**src/rtl/btn_debouncer.sv**
```systemverilog
// Push-button input conditioning: two-flop synchronizer, per-channel stability
// counter, debounced level and one-cycle press/release strobes.

module btn_deb_lane #(
    parameter int DEBOUNCE_CYCLES = 500000,
    parameter int CNT_W           = 20
) (
    input  logic clk,
    input  logic rst,
    input  logic btn_i,
    output logic level_o,
    output logic press_o,
    output logic release_o
);

    localparam logic [CNT_W-1:0] CNT_MAX = CNT_W'(DEBOUNCE_CYCLES - 1);

    logic             s1_q, s1_d;
    logic             s2_q, s2_d;
    logic [CNT_W-1:0] cnt_q, cnt_d;
    logic             level_q, level_d;
    logic             press_q, press_d;
    logic             rel_q, rel_d;

    always_comb begin
        s1_d    = btn_i;
        s2_d    = s1_q;
        cnt_d   = cnt_q;
        level_d = level_q;
        press_d = 1'b0;
        rel_d   = 1'b0;
        if (s2_q == level_q) begin
            // Any return to the accepted level discards the partial count.
            cnt_d = '0;
        end else if (cnt_q == CNT_MAX) begin
            cnt_d   = '0;
            level_d = s2_q;
            press_d = s2_q;
            rel_d   = ~s2_q;
        end else begin
            cnt_d = cnt_q + 1'b1;
        end
    end

    always_ff @(posedge clk) begin
        if (rst) begin
            s1_q    <= 1'b0;
            s2_q    <= 1'b0;
            cnt_q   <= '0;
            level_q <= 1'b0;
            press_q <= 1'b0;
            rel_q   <= 1'b0;
        end else begin
            s1_q    <= s1_d;
            s2_q    <= s2_d;
            cnt_q   <= cnt_d;
            level_q <= level_d;
            press_q <= press_d;
            rel_q   <= rel_d;
        end
    end

    assign level_o   = level_q;
    assign press_o   = press_q;
    assign release_o = rel_q;

endmodule

module btn_debouncer #(
    parameter int NUM_BTN         = 4,
    parameter int DEBOUNCE_CYCLES = 500000,
    parameter int CNT_W           = 20
) (
    input  logic               clk,
    input  logic               rst,
    input  logic [NUM_BTN-1:0] btn,
    output logic [NUM_BTN-1:0] btn_level,
    output logic [NUM_BTN-1:0] btn_press,
    output logic [NUM_BTN-1:0] btn_release,
    output logic               any_press
);

    // Channels are fully independent; no state is shared between lanes.
    for (genvar i = 0; i < NUM_BTN; i++) begin : g_lane
        btn_deb_lane #(
            .DEBOUNCE_CYCLES(DEBOUNCE_CYCLES),
            .CNT_W          (CNT_W)
        ) u_lane (
            .clk      (clk),
            .rst      (rst),
            .btn_i    (btn[i]),
            .level_o  (btn_level[i]),
            .press_o  (btn_press[i]),
            .release_o(btn_release[i])
        );
    end

    assign any_press = |btn_press;

endmodule

```
**config.mk**
```make
export PLATFORM = ihp-sg13g2
export DESIGN_NAME = btn_debouncer
export DESIGN_NICKNAME = d
export VERILOG_FILES = /design/src/rtl/btn_debouncer.sv
export SDC_FILE = /design/constraint.sdc
export NUM_CORES = 1
export LEC_CHECK = 0
export ABC_AREA = 1
export BUFFER_PORTS_ARGS = -buffer_cell sg13g2_buf_2
export CORE_ASPECT_RATIO = 0.75
export CORE_MARGIN = 20
export CORE_UTILIZATION = 60
export DETAILED_ROUTE_END_ITERATION = 8
export PLACE_DENSITY = 0.93
export SLEW_MARGIN = 5
export SYNTH_ARGS = -nofsm -noshare
export SYNTH_HDL_FRONTEND = slang
export SYNTH_SLANG_ARGS = --single-unit
```
**constraint.sdc**
```tcl
create_clock -name clk -period 2.4 [get_ports clk]
set_clock_uncertainty 0.2 [all_clocks]
set_input_delay 0.12 -clock clk [delete_from_list [all_inputs] [get_ports clk]]
set_output_delay 0.12 -clock clk [all_outputs]
set_load 0.005 [all_outputs]
```
==> impl_metrics.json, run 1 <==
{
  "outcome": "finished, violations left",
  "violations": "max-fanout violations",
  "reg2reg_depth": 16,
  "cts_buffer_depth": 2,
  "synth_cells": 502,
  "via_per_inst": 5.34,
  "fp.dieArea_mm2": 0.0247,
  "cp_data_required_time_ns": 2.42,
  "rows": 26,
  "drt-pass1-iter-count": 4,
  "tapCellCount": 0,
  "crit_path_top_delay_cell": "dfrbpq_1",
  "cts_tree": "built",
  "clk_latency_ns": 0.34,
  "cts-htree-levels": 4,
  "cts_root_buf": "buf_4",
  "fin_crit_sh_pct": 87.5,
  "cts-resized-gates": 0,
  "vias": 3473,
  "hold_depth": 1,
  "finalSetupViolations": 0,
  "power.share.clock_pct": 28.6,
  "drv_fanout": 1,
  "post-route-drc-count": 0,
  "crit_chain": "nand2_1 > nor2b_2 > nand2_2 > nor2_2 > nand2_1 > nor2b_2 > nand2_2 > nor3_2 > nand2_2 > nor2b_2 > nand2_2 > nor3_2 > nand2_1 > inv_1 > a21oi_1 > nor2_1",
  "synth_comb_area_leader": "simple AND/OR/NAND/NOR gates",
  "cts_buffers": 17,
  "comb_power_share_pct": 1.5,
  "critPathArrivalTime_ns": 2.12,
  "final_util_pct": 72.9,
  "die_y_um": 141,
  "worstMarginPinSlew_ns": 0.216,
  "relSlewSlack_pct": 91.4,
  "n_antenna_cell": 0,
  "overflow": 0,
  "grt_pass1_vias": 3366,
  "dr.first_iter.drc_count": 190,
  "seqPwrFrac_pct": 69.9,
  "cap_violations": 0,
  "slew_viol_final": 0,
  "synth_area_mm2": 0.00820,
  "start_util_pct": 62.0,
  "p_sw_mw": 0.444,
  "switching_share_pct": 13.7,
  "rsz0062_at_grt": "false",
  "ios": 19,
  "crit_top_cell": "nand2_2",
  "synth-simple-area-share_pct": 31.4,
  "io_buffer_count": 18,
  "metal4_length_um": 394,
  "cp_max_fo": 6,
  "hold_end": "g_lane[3].u_lane.s2_q$_SDFF_PP0_",
  "synth-xor-area-share_pct": 0.531,
  "ys_seq_elements": 100,
  "die_w_um": 175,
  "clk_pin_slew_ns": 0.04,
  "core-area_mm2": 0.0132,
  "endpoint_kind": "flip-flop",
  "grt_pass1_wl_um": 19400,
  "setup_tns_ns": 0,
  "area_growth_pct": 17.5,
  "crit_path_start_kind": "flip-flop",
  "hold_viol": 0,
  "clock.fmax_mhz": 476,
  "wirelength_metal2_um": 7000,
  "yosysWarningCount": 1,
  "ant_nets": 0,
  "clock_sink_count": 100,
  "ys_seq_area_share_pct": 59.8,
  "synth_mux_area_share_pct": 0,
  "route.metal3.wl_um": 4540,
  "min_from": "g_lane[3].u_lane.s1_q$_SDFF_PP0_",
  "synthDistinctLibCells": 26,
  "power.density_mw_per_mm2": 336,
  "avgRoutedWirePerCell_um": 18.4,
  "antenna_found_initial": 0,
  "grtUsageTotal_pct": 6.72,
  "r2r_end": "g_lane[0].u_lane.cnt_q[18]$_SDFF_PP0_",
  "power_leakage_nw": 274,
  "wl_um": 11900,
  "cts_setup_buffers": 0,
  "slowest_delay_ns": 0.20,
  "layout_common_cells": "dfrbpq_1 (100), tiehi (100), nor2_1 (98), inv_1 (86), nor3_1 (70)",
  "synth_compound_area_share_pct": 1.81,
  "fin_crit_ns": 2.10,
  "grt_start_max_net_pins": 17,
  "min_path_type": "reg2reg",
  "internal_power_mw": 2.79,
  "drive_gt1_share_pct": 10.3,
  "final_nets": 646,
  "gp_congestion": 0.491,
  "rrSetupSlack_ns": 0.30,
  "worstSetupPathType": "reg2reg",
  "r2r_start": "g_lane[0].u_lane.cnt_q[0]$_SDFF_PP0_",
  "dpl.hpwl_um": 8940,
  "max-vdd-ir-drop_uv": 5750,
  "postSynthAreaPerCell_um2": 16.3
}
[critical path: cells and delay by family, from the launching register on]
| kind | cells | cell delay [ns] |
|---|---|---|
| simple gates | 14 | 1.39 |
| flops | 1 | 0.20 |
| buf+inv | 1 | 0.11 |
| compound gates | 1 | 0.10 |
[cell type report]
type / count / area [um^2]
multi-input combinational: 310 / 2760
clock inverter: 12 / 65.3
tie: 100 / 726
inverter: 74 / 403
timing repair buffer: 37 / 383
fill: 557 / 3580
sequential: 100 / 4900
clock buffer: 17 / 392
[worst max-delay path by stage]
stage | from | to | slack, ns | cells after the start
after floorplan | g_lane[1].u_lane.cnt_q[0]$_SDFF_PP0_ | g_lane[1].u_lane.cnt_q[19]$_SDFF_PP0_ | 0.64 | 11
after global placement | g_lane[3].u_lane.cnt_q[0]$_SDFF_PP0_ | g_lane[3].u_lane.cnt_q[16]$_SDFF_PP0_ | 0.49 | 16
after detailed placement | g_lane[0].u_lane.cnt_q[0]$_SDFF_PP0_ | g_lane[0].u_lane.cnt_q[18]$_SDFF_PP0_ | 0.35 | 16
after CTS | g_lane[3].u_lane.cnt_q[0]$_SDFF_PP0_ | g_lane[3].u_lane.cnt_q[16]$_SDFF_PP0_ | 0.32 | 16
after global routing | g_lane[1].u_lane.cnt_q[0]$_SDFF_PP0_ | g_lane[1].u_lane.cnt_q[19]$_SDFF_PP0_ | 0.11 | 11
final | g_lane[0].u_lane.cnt_q[0]$_SDFF_PP0_ | g_lane[0].u_lane.cnt_q[18]$_SDFF_PP0_ | 0.30 | 16
[metal layers]
layer	vias to the layer above	GRT usage (%)	part of all wire, %
Metal2	1502	19.0	59
Metal5	-	0	0.033
Metal3	109	9.13	38
Metal1	1860	-	-
Metal4	2	0.0937	3.3
[Yosys cell counts]
cell / number / area share [%]
nand3b_1: 1 / 0.15
nand3_1: 7 / 0.77
or4_1: 1 / 0.18
nand2_2: 9 / 1.2
nor3_2: 8 / 1.6
dfrbpq_1: 100 / 60
inv_1: 74 / 4.9
a21oi_1: 8 / 0.89
nor2b_1: 15 / 1.7
nand2b_2: 1 / 0.18
and2_1: 2 / 0.22
nand2b_1: 2 / 0.22
a22oi_1: 2 / 0.26
nor2_2: 3 / 0.40
nor4_1: 12 / 1.6
nor2b_2: 9 / 1.4
tiehi: 1 / 0.089
xor2_1: 3 / 0.53
buf_1: 17 / 1.5
nand4_1: 6 / 0.80
nor3_1: 70 / 7.7
nand2_1: 44 / 3.9
nor4_2: 2 / 0.53
and3_1: 1 / 0.15
o21ai_1: 6 / 0.66
nor2_1: 98 / 8.7
[state kept, by name, summed over array words and instances (netlist names)]
| signal | count |
|---|---|
| g_lane.u_lane.s2_q | 4 |
| g_lane.u_lane.release_o | 4 |
| g_lane.u_lane.press_o | 4 |
| g_lane.u_lane.level_o | 4 |
| g_lane.u_lane.s1_q | 4 |
| g_lane.u_lane.cnt_q | 80 |
[cell families (layout without fill, tap and decap cells)]
kind of cell | after synthesis | in the layout
DFF | 100 | 100
AOI/OAI and AO/OA | 16 | 16
buffers and inverters | 91 | 140
xor gates and xnor gates | 3 | 3
other | 1 | 100
and+or+nand+nor | 291 | 291
[stage by stage]
| stage | power (mW) | area [um^2] | cells | hold slack (ns) | worst slack [ns] |
|---|---|---|---|---|---|
| after floorplan | 2.32 | 8910 | 601 | 0.0101 | 0.637 |
| after global placement | 2.32 | 9030 | 612 | 0.0515 | 0.491 |
| after detailed placement | 2.32 | 9030 | 612 | 0.0500 | 0.351 |
| after CTS | 3.25 | 9630 | 650 | 0.0613 | 0.319 |
| after global routing | 3.32 | 9630 | 650 | 0.0696 | 0.112 |
| final | 3.24 | 9630 | 650 | 0.0617 | 0.299 |
[power groups by stage]
stage               registers, mW  logic, mW  clock network (mW)
finish                       2.26     0.0488               0.927
global route                 2.26     0.0557                1.00
CTS                          2.26     0.0449               0.946
detailed placement           2.29     0.0363                   0
global placement             2.29     0.0353                   0
floorplan                    2.29     0.0289                   0
[repair_timing]
action / 4_1_cts / 5_1_grt
hold endpoints to repair: 15 / 0
hold buffers: 9 / 0
endpoints found under the setup margin: 0 / 0
Note: power is estimated with default switching activity, not from simulation.
==> run 2, diff against run 1 <==
--- a/config.mk
+++ b/config.mk
@@ -7,7 +7,7 @@
 export LEC_CHECK = 0
 export ABC_AREA = 1
 export BUFFER_PORTS_ARGS = -buffer_cell sg13g2_buf_2
-export CORE_ASPECT_RATIO = 0.75
+export CORE_ASPECT_RATIO = 1.25
 export CORE_MARGIN = 20
 export CORE_UTILIZATION = 60
 export DETAILED_ROUTE_END_ITERATION = 8
==> run 2 against run 1 <==
Effect of this change: the flow still finishes with violations (max-fanout violations); cell count fell by 0.15%; clock-buffer cell count did not move; utilization rose by 1.2 points; global-route usage barely moved; largest power group unchanged; combinational power barely moved; sequential share of layout area barely moved; first-iteration DRC count rose by 19%; clock power fell by 1%; fmax fell by 1.5%; critical path depth fell by 5; non-clock buffer count fell by 1.
==> impl_metrics.json, run 2 (synthesis gave the netlist of run 1 again) <==
{
  "start_util_pct": 63.1,
  "endpoint_kind": "flip-flop",
  "cts_buffer_depth": 2,
  "route.metal3.wl_um": 4000,
  "rsz0062_at_grt": "false",
  "hold_viol": 0,
  "final_util_pct": 74.1,
  "ios": 19,
  "cts_tree": "built",
  "clk_latency_ns": 0.34,
  "setup_tns_ns": 0,
  "clock.fmax_mhz": 469,
  "r2r_start": "g_lane[1].u_lane.cnt_q[0]$_SDFF_PP0_",
  "min_path_type": "reg2reg",
  "wl_um": 11300,
  "worstMarginPinSlew_ns": 0.253,
  "drv_fanout": 1,
  "io_buffer_count": 18,
  "die_y_um": 171,
  "fin_crit_sh_pct": 88.8,
  "outcome": "finished, violations left",
  "cap_violations": 0,
  "wirelength_metal2_um": 6650,
  "grt_start_max_net_pins": 17,
  "grt_pass1_vias": 3354,
  "cp_max_fo": 5,
  "layout_common_cells": "dfrbpq_1 (100), tiehi (100), nor2_1 (98), inv_1 (86), nor3_1 (70)",
  "core-area_mm2": 0.0130,
  "cts_root_buf": "buf_4",
  "metal4_length_um": 640,
  "critPathArrivalTime_ns": 2.15,
  "min_from": "g_lane[1].u_lane.s1_q$_SDFF_PP0_",
  "largest_register_ffs": 80,
  "clock_sink_count": 100,
  "clk_pin_slew_ns": 0.04,
  "vias": 3448,
  "cp_data_required_time_ns": 2.42,
  "dr.first_iter.drc_count": 227,
  "drt-pass1-iter-count": 4,
  "grtUsageTotal_pct": 6.71,
  "via_per_inst": 5.31,
  "violations": "max-fanout violations",
  "slew_viol_final": 0,
  "cts_setup_buffers": 0,
  "final_nets": 645,
  "critPathLaunch": "g_lane[1].u_lane.cnt_q[0]$_SDFF_PP0_",
  "overflow": 0,
  "n_antenna_cell": 0,
  "relSlewSlack_pct": 89.9,
  "fin_area_mm2": 0.00962,
  "finalSetupViolations": 0,
  "fp.dieArea_mm2": 0.0247,
  "worstSetupPathType": "reg2reg",
  "dpl-instance-area_mm2": 0.00902,
  "place_inst": 611,
  "cts_buffers": 17,
  "avgRoutedWirePerCell_um": 17.5,
  "max-vdd-ir-drop_uv": 2210,
  "regMostFlops": "g_lane.u_lane.cnt_q",
  "power_leakage_nw": 266,
  "drive_gt1_share_pct": 10.3,
  "crit_path_start_kind": "flip-flop",
  "area_growth_pct": 17.4,
  "grt_pass1_wl_um": 19000,
  "power.density_mw_per_mm2": 335,
  "fin_crit_ns": 2.13,
  "post-route-drc-count": 0,
  "cts-htree-levels": 4,
  "antenna_found_initial": 0,
  "die_w_um": 145,
  "tapCellCount": 0,
  "n_fill_cell": 522,
  "dpl.hpwl_um": 8850,
  "finalNonFillerCells": 649,
  "ant_nets": 0,
  "gp_congestion": 0.520,
  "rows": 33
}
-- run 2: cell count changes in the layout (fill, tap and decap cells not counted), sizes merged --
| cell | delta |
|---|---|
| buf | -1 |
-- run 2: routing by layer --
metal / vias to the layer above / share of wire [%] / GRT usage [%]
Metal4: 2 / 5.7 / 0.115
Metal3: 142 / 35 / 8.47
Metal2: 1447 / 59 / 19.9
Metal1: 1857 / - / -
Metal5: - / 0.32 / 0
-- run 2: stage by stage --
step	power, mW	setup slack (ns)	hold slack (ns)
finish	3.22	0.268	0.0628
global route	3.31	0.0444	0.0730
CTS	3.24	0.279	0.0616
detailed placement	2.32	0.289	0.0530
global placement	2.32	0.465	0.0512
floorplan	2.32	0.637	0.0101
-- run 2: cell type report --
class                           count  area (um^2)  share of cell area [%]
Sequential cell                   100         4900                    50.9
Multi-Input combinational cell    310         2760                    28.7
Tie cell                          100          726                    7.54
Inverter                           74          403                    4.19
Clock buffer                       17          392                    4.07
Timing Repair Buffer               36          376                    3.90
Clock inverter                     12         65.3                   0.679
-- run 2: power breakdown --
| group | internal, mW | switching [mW] | total (mW) |
|---|---|---|---|
| combinational | 0.0163 | 0.0322 | 0.0485 |
| sequential | 2.26 | 0.00270 | 2.26 |
| clock | 0.518 | 0.395 | 0.914 |
| total | 2.79 | 0.430 | 3.22 |
-- run 2: what timing repair did --
action                    4_1_cts  5_1_grt
hold buffers                    9        0
gates resized for setup         0        0
hold endpoints to repair       15        0
-- run 2: worst paths after layout --
check        cells past startpoint                                    end  slack, ns
min                              1       g_lane[1].u_lane.s2_q$_SDFF_PP0_       0.06
min reg2reg                      1       g_lane[1].u_lane.s2_q$_SDFF_PP0_       0.06
max                             11  g_lane[1].u_lane.cnt_q[19]$_SDFF_PP0_       0.27
max reg2reg                     11  g_lane[1].u_lane.cnt_q[19]$_SDFF_PP0_       0.27
-- run 2: critical path: stages (launching register included) --
cell      delay, ns
dfrbpq_1       0.20
nand2_2        0.07
nor3_2         0.15
nand4_1        0.23
nor3_2         0.19
nand3_1        0.20
nor3_2         0.16
nand3_1        0.19
nor3_2         0.19
nand2_2        0.10
nand2b_2       0.04
nor2b_2        0.09
==> run 3, diff against run 2 <==
--- a/config.mk
+++ b/config.mk
@@ -11,6 +11,7 @@
 export CORE_MARGIN = 20
 export CORE_UTILIZATION = 60
 export DETAILED_ROUTE_END_ITERATION = 8
+export GPL_TIMING_DRIVEN = 0
 export PLACE_DENSITY = 0.93
 export SLEW_MARGIN = 5
 export SYNTH_ARGS = -nofsm -noshare
==> run 3 against run 2 <==
Effect of this change: the run still ends with max-fanout violations unresolved; sequential power hardly changed; fmax grew 0.75%; power grew 0.28%; largest cell class unchanged; register-to-register slack better by 0.02 ns; non-clock buffer count up 12; sequential share of layout area is 0.26 points lower; utilization grew 0.38 points; worst setup slack gained 0.016 ns; routed wire length grew 6.6%.
==> impl_metrics.json, run 3 (synthesis gave the netlist of run 1 again) <==
{
  "regMostFlops": "g_lane.u_lane.cnt_q",
  "cap_violations": 0,
  "clk_pin_slew_ns": 0.04,
  "worstMarginPinSlew_ns": 0.240,
  "setup_tns_ns": 0,
  "rows": 33,
  "rsz0062_at_grt": "false",
  "cts_buffer_depth": 2,
  "drive_gt1_share_pct": 9.98,
  "crit_top_cell": "nand2_1",
  "drt-pass1-iter-count": 4,
  "critPathArrivalTime_ns": 2.13,
  "cts_buffers": 17,
  "cts-resized-gates": 0,
  "largest_register_ffs": 80,
  "n_antenna_cell": 0,
  "grt_pass1_wl_um": 20200,
  "hold_depth": 1,
  "cp_max_fo": 6,
  "post-route-drc-count": 0,
  "area_growth_pct": 18.0,
  "overflow": 0,
  "layout_common_cells": "dfrbpq_1 (100), tiehi (100), nor2_1 (98), inv_1 (86), nor3_1 (70)",
  "via_per_inst": 5.40,
  "io_buffer_count": 17,
  "cp_num_cells": 16,
  "ios": 19,
  "fp.dieArea_mm2": 0.0247,
  "avgRoutedWirePerCell_um": 18.3,
  "clk_latency_ns": 0.34,
  "outcome": "finished, violations left",
  "grtUsageTotal_pct": 7.12,
  "dr.first_iter.drc_count": 249,
  "endpoint_kind": "flip-flop",
  "slew_viol_final": 0,
  "cts_hold_buf": 5,
  "grt_start_max_net_pins": 17,
  "seqCellArea_mm2": 0.00490,
  "worstSetupPathType": "reg2reg",
  "slowest_delay_ns": 0.20,
  "n_fill_cell": 523,
  "power_leakage_nw": 261,
  "ant_nets": 0,
  "grt_pass1_vias": 3446,
  "violations": "max-fanout violations",
  "crit_family": "simple AND/OR/NAND/NOR gates",
  "wl_um": 12100,
  "wirelength_metal2_um": 7230,
  "start_util_pct": 63.1,
  "cts_setup_buffers": 0,
  "drv_fanout": 1,
  "reg2reg_depth": 16,
  "final_util_pct": 74.4,
  "fin_crit_ns": 2.12,
  "crit_buf_inv": 0,
  "cp_data_required_time_ns": 2.41,
  "relSlewSlack_pct": 90.4,
  "antenna_found_initial": 0,
  "tapCellCount": 0,
  "finalSetupViolations": 0,
  "die_y_um": 171,
  "crit_path_start_kind": "flip-flop",
  "fin_crit_sh_pct": 88.2,
  "max-vdd-ir-drop_uv": 3320,
  "cts_tree": "built",
  "crit_path_top_delay_cell": "dfrbpq_1",
  "crit_chain": "nand2_1 > nor2b_2 > nand2_2 > nor2_2 > nand2_1 > nor2b_2 > nand2_1 > nor3_2 > nand2_1 > nor2b_2 > nand2_1 > nor3_2 > nand2_1 > nor2b_1 > nor2_1 > nor2_1",
  "gp_congestion": 0.517,
  "clock_sink_count": 100,
  "cts-htree-levels": 4,
  "dpl.hpwl_um": 8900,
  "core-area_mm2": 0.0130,
  "min_path_type": "reg2reg",
  "final_nets": 657,
  "multiInputGateArea_mm2": 0.00276,
  "vias": 3570,
  "metal4_length_um": 593,
  "cts_root_buf": "buf_4",
  "hold_viol": 0,
  "die_w_um": 145,
  "power.density_mw_per_mm2": 334,
  "route.metal3.wl_um": 4260,
  "clock.fmax_mhz": 473
}
[run 3: cell count changes in the layout (fill, tap and decap cells not counted)]
cell,before,now
buf_1,9,26
buf_2,18,17
dlygate4sd3_1,9,5
[run 3: area by class of cell]
cell class,instances,share of cell area [%]
flip-flops and latches,100,50.6
tie cells,100,7.50
clock inverters,12,0.675
inverters,74,4.16
repair buffers,31,3.11
plain buffers,17,1.28
clock buffers,17,4.05
multi-input cells,310,28.6
[run 3: worst reg2reg max path: cells and delay by family (launching register included)]
| family | cells | stage delay, ns |
|---|---|---|
| simple gates | 16 | 1.60 |
| flops | 1 | 0.20 |
[run 3: final timing paths]
path                                              from                                    end  slack [ns]
setup / recovery  g_lane[3].u_lane.cnt_q[0]$_SDFF_PP0_  g_lane[3].u_lane.cnt_q[17]$_SDFF_PP0_        0.28
hold / removal        g_lane[2].u_lane.s1_q$_SDFF_PP0_       g_lane[2].u_lane.s2_q$_SDFF_PP0_        0.07
setup reg to reg  g_lane[3].u_lane.cnt_q[0]$_SDFF_PP0_  g_lane[3].u_lane.cnt_q[17]$_SDFF_PP0_        0.28
hold reg to reg       g_lane[2].u_lane.s1_q$_SDFF_PP0_       g_lane[2].u_lane.s2_q$_SDFF_PP0_        0.07
[run 3: power breakdown]
| group | internal [mW] | switching [mW] |
|---|---|---|
| logic | 0.0131 | 0.0335 |
| registers | 2.26 | 0.00326 |
| clock network | 0.518 | 0.406 |
| total | 2.79 | 0.443 |
[run 3: stage by stage]
step	cell area, um^2	power, mW	hold slack [ns]	cells	setup WS, ns
after CTS	9670	3.25	0.0565	661	0.282
final	9670	3.23	0.0653	661	0.284
after global routing	9670	3.31	0.0584	661	0.0299
after floorplan	8910	2.32	0.0101	601	0.637
after detailed placement	9130	2.32	0.0544	627	0.309
after global placement	9070	2.32	0.0515	618	0.448
[run 3: per-layer routing]
metal / share of wire, % / track usage (%)
Metal5: 0 / 0
Metal4: 4.9 / 0.250
Metal3: 35 / 8.56
Metal2: 60 / 21.6
